## src/rtl/sclk_burst_gen.sv

```systemverilog
// Programmable SPI SCLK burst generator: even divide 2*(div_i+1), CPOL idle level, bits_i periods per start.
// All outputs registered; start accepted only in IDLE with abort_i low, abort/reset return to idle next cycle.
module sclk_burst_gen #(
  parameter int G_DIV_WIDTH = 8,
  parameter int G_CNT_WIDTH = 6
) (
  input  logic                   clk_i,
  input  logic                   rst_i,
  input  logic [G_DIV_WIDTH-1:0] div_i,
  input  logic                   cpol_i,
  input  logic [G_CNT_WIDTH-1:0] bits_i,
  input  logic                   start_i,
  input  logic                   abort_i,
  output logic                   sclk_o,
  output logic                   busy_o,
  output logic                   lead_o,
  output logic                   trail_o,
  output logic                   done_o
);

  typedef enum logic {ST_IDLE, ST_RUN} state_t;

  state_t                 state_q;
  logic [G_DIV_WIDTH-1:0] div_q;
  logic [G_DIV_WIDTH-1:0] half_q;
  logic [G_DIV_WIDTH-1:0] half_d;
  logic [G_CNT_WIDTH-1:0] bits_q;
  logic [G_CNT_WIDTH-1:0] per_q;
  logic [G_CNT_WIDTH-1:0] per_d;
  logic                   cpol_q;
  logic                   sclk_q;
  logic                   busy_q;
  logic                   lead_q;
  logic                   trail_q;
  logic                   done_q;

  assign half_d = half_q + 1'b1;
  assign per_d  = per_q + 1'b1;

  always_ff @(posedge clk_i) begin
    if (rst_i) begin
      state_q <= ST_IDLE;
      div_q   <= '0;
      half_q  <= '0;
      bits_q  <= '0;
      per_q   <= '0;
      cpol_q  <= 1'b0;
      sclk_q  <= 1'b0;
      busy_q  <= 1'b0;
      lead_q  <= 1'b0;
      trail_q <= 1'b0;
      done_q  <= 1'b0;
    end else begin
      lead_q  <= 1'b0;
      trail_q <= 1'b0;
      done_q  <= 1'b0;
      unique case (state_q)
        ST_IDLE: begin
          sclk_q <= cpol_i;
          if (start_i && !abort_i) begin
            if (bits_i == '0) begin
              done_q <= 1'b1;
            end else begin
              state_q <= ST_RUN;
              busy_q  <= 1'b1;
              div_q   <= div_i;
              cpol_q  <= cpol_i;
              bits_q  <= bits_i;
              half_q  <= '0;
              per_q   <= '0;
            end
          end
        end
        ST_RUN: begin
          if (abort_i) begin
            state_q <= ST_IDLE;
            busy_q  <= 1'b0;
            sclk_q  <= cpol_q;
            half_q  <= '0;
            per_q   <= '0;
          end else if (half_q == div_q) begin
            half_q <= '0;
            sclk_q <= ~sclk_q;
            // Leaving the idle level is a lead edge; returning to it is a trail.
            if (sclk_q == cpol_q) begin
              lead_q <= 1'b1;
            end else begin
              trail_q <= 1'b1;
              per_q   <= per_d;
              if (per_d == bits_q) begin
                done_q  <= 1'b1;
                busy_q  <= 1'b0;
                state_q <= ST_IDLE;
              end
            end
          end else begin
            half_q <= half_d;
          end
        end
        default: state_q <= ST_IDLE;
      endcase
    end
  end

  assign sclk_o  = sclk_q;
  assign busy_o  = busy_q;
  assign lead_o  = lead_q;
  assign trail_o = trail_q;
  assign done_o  = done_q;

endmodule
```

## config.mk

```make
export PLATFORM = asap7
export DESIGN_NAME = sclk_burst_gen
export DESIGN_NICKNAME = d
export VERILOG_FILES = /design/src/rtl/sclk_burst_gen.sv
export SDC_FILE = /design/constraint.sdc
export NUM_CORES = 1
export LEC_CHECK = 0
export BUFFER_PORTS_ARGS = -buffer_cell BUFx3_ASAP7_75t_R
export CAP_MARGIN = 20
export CORE_ASPECT_RATIO = 0.75
export CORE_MARGIN = 0.75
export CORE_UTILIZATION = 55
export CORNER = WC
export DETAILED_ROUTE_END_ITERATION = 6
export PLACE_DENSITY = 0.77
export SYNTH_ARGS = -nofsm -noshare
export SYNTH_HDL_FRONTEND = slang
export SYNTH_SLANG_ARGS = --single-unit
```

## constraint.sdc

```tcl
# times in ps, capacitances in fF
create_clock -name clk_i -period 1130 [get_ports clk_i]
set_clock_uncertainty 20 [all_clocks]
set_input_delay 113 -clock clk_i [delete_from_list [all_inputs] [get_ports clk_i]]
set_output_delay 113 -clock clk_i [all_outputs]
set_load 0.5 [all_outputs]
```

# Word-level counts from Yosys, hierarchy flattened
# Cells that the tools add are included.
# W data, S select, Z words.
# op_classes
add_sub_neg,2
multipliers,0
div,0
order_cmp,0
eq_ne,8
n_shift,0
muxes,37
bitwise,4
n_reduce_logical,8
# op_table
operator,n
$mux W8,4
$mux W6,5
$mux W1,22
$pmux W8 S2,1
$pmux W6 S2,1
$add A8 B1 Y8 const B,1
$eq A8 B8 Y1,1
$pmux W1 S2,4
$add A6 B1 Y6 const B,1
$eq A6 B6 Y1,1
$logic_not A6 Y1,1
$ne A3 B2 Y1 const B,2
$reduce_and A5 Y1,1
$ne A2 B2 Y1 const B,2
$not A1 Y1,4
$reduce_and A4 Y1,1
$reduce_or A4 Y1,1
$ne A3 B3 Y1 const B,1
$reduce_and A3 Y1,1
$reduce_and A2 Y1,1
$eq A1 B1 Y1,1
$logic_and A1 B1 Y1,1
$logic_not A1 Y1,1
# totals
ff_bits,35
latchBits,0
mem_bits_rw,0
mem_bits_ro,0
input_bits,19
output_inout_bits,5
wordCells,70
memories,0

# Longest topological paths before layout
# Gate-level depths: netlist of run 1.
# logic_depth
word_depth,7
mapped_depth,8
ltp_nobuf,5

# Least setup slack after synthesis of run 1
# OpenSTA, ideal clock, no wires.
# synth_path
kind,input -> register
startpoint,input port bits_i[2]
endpoint,register half_q[2]
setup_time_ps,26.9
arrival_ps,433.3
t_required_ps,1083.1
path_slack_ps,649.9
path_stages,8
n_path_buf,3
cell_sequence,OR4x1 OA211x2 BUFx6f OR2x2 BUFx6f AOI21x1 OA211x2 BUFx6f
# synth_via
elab_chain_len,3
# synth_rtl
element,line_no,source
from (decl),11,"input logic [G_CNT_WIDTH-1:0] bits_i,"
$logic_not A6 Y1,61,if (bits_i == '0) begin
$ne A2 B2 Y1 (no line),-,
$reduce_and A2 Y1 (no line),-,
to (signal assigned),97,half_q <= half_d;
to (decl),25,logic [G_DIV_WIDTH-1:0] half_q;
# No other way between the ends.
# A chain may end at the register's enable or synchronous reset.

# Worst setup path after layout of run 1
# layout_path
startpoint,register half_q[3]
endpoint,register done_q (netlist: done_o)
# layout_via
elab_chain_len,4
# layout_rtl
element,line_no,source
$eq A8 B8 Y1,81,end else if (half_q == div_q) begin
$mux W1,81,
$mux W1,75,if (abort_i) begin
$pmux W1 S2,57,unique case (state_q)
to (signal assigned),56,done_q <= 1'b0;
to (signal assigned),62,done_q <= 1'b1;
to (signal assigned),91,done_q <= 1'b1;
to (decl),35,logic done_q;
# No other way between the ends.

==> results.json, run 1 <==
{
  "ys_ff_latch": 35,
  "ys.flop_type": "DFFHQNx1",
  "wl_m2_um": 221,
  "grt_pass1_vias": 1673,
  "dp_hpwl_um": 345,
  "htreeDepth": 2,
  "die_area_um2": 79.4,
  "drive_gt1_share_pct": 42.4,
  "maxCapViolCount": 0,
  "period_needed_ps": 448,
  "cp.required_ps": 1170,
  "pwr-share-comb_pct": 19.0,
  "syn_area_um2": 30.1,
  "regArea_um2": 10.2,
  "post-route-period-util_pct": 39.6,
  "cts_root_buffer": "BUFx2",
  "via_count": 1879,
  "status": "finished, final reports clean",
  "wl_um": 456,
  "first_iter_violations": 41,
  "hold_viol_final": 0,
  "port_buffers": 23,
  "crit_chain": "XNOR2x2 > AND4x1 > AND3x2 > AND5x1 > OA211x2",
  "p_int_w": 0.0000439,
  "syn-mean-instance-area_um2": 0.133,
  "drc": 0,
  "critPathSlowestCell": "DFFHQNx1",
  "wire_per_inst_um": 1.69,
  "io_pins": 24,
  "relSlewSlack_pct": 32.7,
  "clkLatencyLatePin_ps": 76,
  "cts_tree": "built",
  "ant_nets": 0,
  "wl_m4_um": 43,
  "synth_area_leader_cell": "DFFHQNx1",
  "area_growth_syn_to_layout_pct": 3.34,
  "postCtsHoldBufs": 0,
  "yosys_warnings": 1,
  "placementRows": 23,
  "setup_violations": 0,
  "tightest_slew_ps": 215,
  "min_path_type": "in -> reg",
  "cts.sinks": 35,
  "clk_pin_slew_ps": 48,
  "p_leak_nw": 378,
  "clock_power_share_pct": 28.1,
  "die_x_um": 10.0,
  "crit_arrival_ps": 488,
  "synth_cells": 226,
  "path_class": "reg -> reg",
  "grt_setup_unrepaired": "false",
  "dpl_cell_area_um2": 30.4,
  "via_per_inst": 6.96,
  "peakVddDrop_mv": 0.819,
  "max_stage_delay_ps": 120,
  "fin_area_um2": 31.1,
  "coreArea_um2": 53.0,
  "cp_top_family": "simple AND/OR/NAND/NOR gates",
  "final_max_slew_viol_count": 0,
  "async_reset_ff_share_pct": 0,
  "rrSetupSlack_ps": 682,
  "postCtsSetupRepairBufs": 0,
  "clockBufferDepth": 2,
  "first_pass_iters": 3,
  "routed.top_layer": "M5",
  "worst-path-buf-inv": 0,
  "sw_frac_of_total_pct": 25.6,
  "fp.dieH_um": 7.91,
  "critPathLaunchType": "flop",
  "synth.distinct_cells": 34,
  "fillers": 277,
  "seq_power_share_pct": 52.9,
  "nNetsFinal": 242,
  "numCtsBuffers": 5,
  "tns_ps": 0,
  "overflow": 0,
  "fmax_ghz": 2.23,
  "routed-wl-m3_um": 182,
  "synth_nets": 245,
  "worst_setup_path_end_kind": "flop",
  "switchingPower_w": 0.0000152,
  "grt_pass1_wl_um": 754,
  "cts_resized": 0,
  "gp_congestion": 0.570,
  "multi_input_area_um2": 16.1,
  "netlist.area_leader.share_pct": 33.9,
  "synth.top_cells.by_area": "DFFHQNx1 (34%), XNOR2x2 (9.1%), OA211x2 (8.9%), BUFx2 (4.8%), NAND2x1 (4.1%)",
  "diodes": 0,
  "fin_util_pct": 58.8,
  "path_max_fanout": 6,
  "grt_max_degree": 31,
  "p_per_area_mw_per_mm2": 1910,
  "seq_area_frac_synth_pct": 33.9,
  "gr-usage-all-layers_pct": 7.56,
  "initial_core_util_pct": 56.9
}
[power groups by stage]
stage | sequential, W | combinational (W) | clock (W)
finish | 0.0000314 | 0.0000113 | 0.0000167
detailed placement | 0.0000327 | 0.0000112 | 0
global placement | 0.0000327 | 0.0000112 | 0
global route | 0.0000315 | 0.0000118 | 0.0000177
CTS | 0.0000315 | 0.0000113 | 0.0000169
floorplan | 0.0000324 | 0.0000106 | 0
[synth_stat cells (all sizes together) (5+ instances only)]
master,count
OR2,5
OR3,5
XNOR2,18
AND4,6
AO21,9
OA211,23
INV,17
DFFHQN,35
AND2,8
OAI21,7
NAND2,15
NOR2,9
AOI21,5
AND3,8
BUF,33
[placed cells by master, fill, tap and decap left out, drive strengths merged, types with 3 or more instances in the layout]
cell type / n
XOR2: 4
OR5: 3
OA211: 23
AOI21: 5
OAI21: 7
OR2: 5
OR3: 5
AND4: 6
BUF: 31
AND3: 8
AO21: 9
DFFHQN: 35
AND2: 8
AO221: 4
NAND2: 15
XNOR2: 18
INV: 17
NOR2: 9
AND5: 3
[stage by stage]
step                       power, W  instances  worst slack [ps]  hold slack [ps]
after detailed placement  0.0000439        262               623             91.9
after floorplan           0.0000430        226               650             82.1
after global placement    0.0000438        262               627             90.6
after CTS                 0.0000596        270               684             34.5
final                     0.0000594        270               682             35.7
after global routing      0.0000611        270               676             30.1
[state kept, by name (all words and copies together), names as in the netlist]
| signal | cells |
|---|---|
| div_q | 8 |
| half_q | 8 |
| bits_q | 6 |
| per_q | 6 |
| busy_o | 1 |
| cpol_q | 1 |
| done_o | 1 |
| lead_o | 1 |
| sclk_o | 1 |
| state_q | 1 |
| trail_o | 1 |
[kinds of logic (layout without fill, tap and decap cells)]
| family | Yosys count | in the layout | synth area share [%] |
|---|---|---|---|
| AO/OA/AOI/OAI | 55 | 55 | 21.8 |
| buffers and inverters | 50 | 48 | 12.7 |
| XOR/XNOR | 22 | 22 | 11.8 |
| flip-flops | 35 | 35 | 33.9 |
| AND/OR/NAND/NOR | 64 | 64 | 19.8 |
[layout make-up]
cell class | instances | share of cell area, %
repair buffers | 23 | 6.46
clock buffers | 8 | 2.30
inverters | 17 | 2.44
flip-flops and latches | 35 | 32.8
well taps | 46 | 4.31
multi-input cells | 141 | 51.7
[path summary, 6_finish.rpt]
| path | from | end | depth (start not counted) |
|---|---|---|---|
| worst max-delay path | half_q[3] | done_o | 5 |
| worst min-delay path | rst_i | per_q[1] | 2 |
| worst max register to register | half_q[3] | done_o | 5 |
| worst min register to register | half_q[7] | half_q[7] | 2 |
[per-layer routing]
metal / global-route usage, % / vias up
M1: - / 759
M2: 19.9 / 994
M3: 12.3 / 113
M4: 2.69 / 13
M5: 2.21 / 0
M6: 0 / 0
M7: 0 / -
[worst register-to-register path: stages, from the launching register on]
cell      delay (ps)
DFFHQNx1         120
XNOR2x2           56
AND4x1            67
AND3x2            67
AND5x1            61
OA211x2           41
Power figures use the tool's default switching activity.
==> run 2: changes to the inputs <==
--- a/config.mk
+++ b/config.mk
@@ -9,7 +9,7 @@
 export CAP_MARGIN = 20
 export CORE_ASPECT_RATIO = 0.75
 export CORE_MARGIN = 0.75
-export CORE_UTILIZATION = 55
+export CORE_UTILIZATION = 53
 export CORNER = WC
 export DETAILED_ROUTE_END_ITERATION = 6
 export PLACE_DENSITY = 0.77
==> constraint.sdc (replaced) <==
# times in ps, capacitances in fF
create_clock -name clk_i -period 370 [get_ports clk_i]
set_clock_uncertainty 20 [all_clocks]
set_input_delay 37 -clock clk_i [delete_from_list [all_inputs] [get_ports clk_i]]
set_output_delay 37 -clock clk_i [all_outputs]
set_load 0.5 [all_outputs]
==> run 2 against run 1 <==
  * The run now ends with negative setup slack unresolved
  * Cell count rose by 28%
  * Non-clock buffer count rose by 75
  * Via count rose by 18%
  * Register-to-register slack got worse by 710 ps
  * Sequential power rose to 3.0 times the previous value
  * Count of clock-buffer cells in the layout did not move
  * Final area rose by 20%
  * Critical path depth did not move
  * Critical path type unchanged
  * Critical endpoint unchanged
  * Largest power group unchanged
==> results.json, run 2 (same netlist as run 1, synthesis figures left out) <==
{
  "status": "complete, but fails checks",
  "violations": "negative setup slack",
  "gp_congestion": 0.549,
  "grt_setup_unrepaired": "true",
  "p_per_area_mw_per_mm2": 5170,
  "fmax_ghz": 2.49,
  "cts_root_buffer": "BUFx2",
  "post-route-period-util_pct": 109,
  "power_w": 0.000193,
  "fin_cells": 345,
  "clkLatencyLatePin_ps": 79,
  "period_needed_ps": 402,
  "diodes": 0,
  "grt_max_degree": 19,
  "clockBufferDepth": 2,
  "grt_pass1_vias": 1986,
  "p_leak_nw": 498,
  "first_pass_iters": 2,
  "tightest_slew_ps": 87.8,
  "mostFrequentLayoutCells": "BUFx2 (70), DFFHQNx1 (35), BUFx3 (28)",
  "first_iter_violations": 24,
  "critPathLaunchType": "flop",
  "area_growth_syn_to_layout_pct": 24.2,
  "drive_gt1_share_pct": 57.9,
  "overflow": 0,
  "fp.dieH_um": 8.03,
  "fillers": 270,
  "cp.required_ps": 408,
  "via_count": 2218,
  "worst_setup_path_end_kind": "flop",
  "maxCapViolCount": 0,
  "dp_hpwl_um": 405,
  "drc": 0,
  "initial_core_util_pct": 55.8,
  "wire_per_inst_um": 1.61,
  "nNetsFinal": 317,
  "reg_top3": "div_q: 8 flops, half_q: 8 flops",
  "io_pins": 24,
  "placementRows": 23,
  "cts.sinks": 35,
  "die_area_um2": 81.9,
  "via_per_inst": 6.43,
  "numCtsBuffers": 5,
  "gr-usage-all-layers_pct": 8.74,
  "cts_tree": "built",
  "grt_pass1_wl_um": 896,
  "routed-wl-m3_um": 244,
  "path_max_fanout": 5,
  "wl_um": 557,
  "dp.cells": 306,
  "final_max_slew_viol_count": 0,
  "wl_m4_um": 57,
  "coreArea_um2": 54.0,
  "ant_nets": 0,
  "peakVddDrop_mv": 2.44,
  "setup_violations": 15,
  "clk_pin_slew_ps": 51,
  "min_path_type": "in -> reg",
  "path_class": "reg -> reg",
  "fin_util_pct": 69.3,
  "hold_viol_final": 0,
  "wl_m2_um": 247,
  "htreeDepth": 2,
  "relSlewSlack_pct": 72.6,
  "port_buffers": 23,
  "setup_slack_ps": -31.9,
  "crit_arrival_ps": 440,
  "die_x_um": 10.2,
  "final_common_cell": "BUFx2"
}
run 2: cell types whose count changed in the layout (fill, tap and decap cells not counted):
cell,before,now
AND3x2,2,1
AND3x4,0,1
AND4x1,6,4
AND4x2,0,2
AO21x1,9,8
AO21x2,0,1
BUFx2,7,70
BUFx3,23,28
BUFx6f,0,7
OR2x2,5,4
OR2x6,0,1
run 2: area by class of cell:
cell class / instances / area [um^2] / share of cell area (%)
repair buffers: 98 / 8.06 / 21.6
well taps: 46 / 1.34 / 3.59
multi-input cells: 141 / 16.3 / 43.6
clock buffers: 8 / 0.714 / 1.91
inverters: 17 / 0.758 / 2.03
flip-flops and latches: 35 / 10.2 / 27.3
run 2: worst paths after layout:
path / to / slack [ps] / startpoint / cells after the start
hold reg to reg: busy_o / 93 / busy_o / 2
setup reg to reg: done_o / -32 / div_q[1] / 5
setup / recovery: done_o / -32 / div_q[1] / 5
hold / removal: per_q[2] / 5 / rst_i / 4
run 2: metrics by stage:
stage | instance area (um^2) | hold slack, ps | worst slack (ps) | setup TNS, ps
floorplan | 30.3 | 40.0 | -56.2 | -273
global placement | 34.2 | 50.5 | -30.1 | -464
detailed placement | 34.2 | 51.5 | -30.8 | -552
CTS | 36.8 | 3.95 | -27.4 | -183
global route | 37.4 | 0.460 | -35.9 | -306
finish | 37.4 | 4.86 | -31.9 | -206
run 2: metal layers:
| metal | global-route usage [%] | part of all wire, % | up-vias |
|---|---|---|---|
| M1 | - | - | 908 |
| M2 | 22.4 | 44 | 1192 |
| M3 | 14.6 | 44 | 109 |
| M4 | 3.82 | 10 | 9 |
| M5 | 2.31 | 1.4 | 0 |
| M6 | 0 | 0 | 0 |
| M7 | 0 | 0 | - |
run 2: report_power, final:
group          switching (W)  internal (W)
Sequential        0.00000283     0.0000921
Clock              0.0000284     0.0000237
Combinational      0.0000196     0.0000263
run 2: critical path, cell delays in order (launching register included):
cell	delay [ps]
DFFHQNx1	94
XNOR2x2	50
AND4x2	69
AND3x4	51
AND5x1	57
OA211x2	39
run 2: repair_timing:
| item | in CTS | in global routing |
|---|---|---|
| setup endpoints to repair | 19 | 19 |
| resized for setup | 5 | 1 |
| hold endpoints to repair | 22 | 8 |
| pin swaps | 14 | 4 |
| setup buffers | 6 | 0 |
| hold buffers | 17 | 8 |
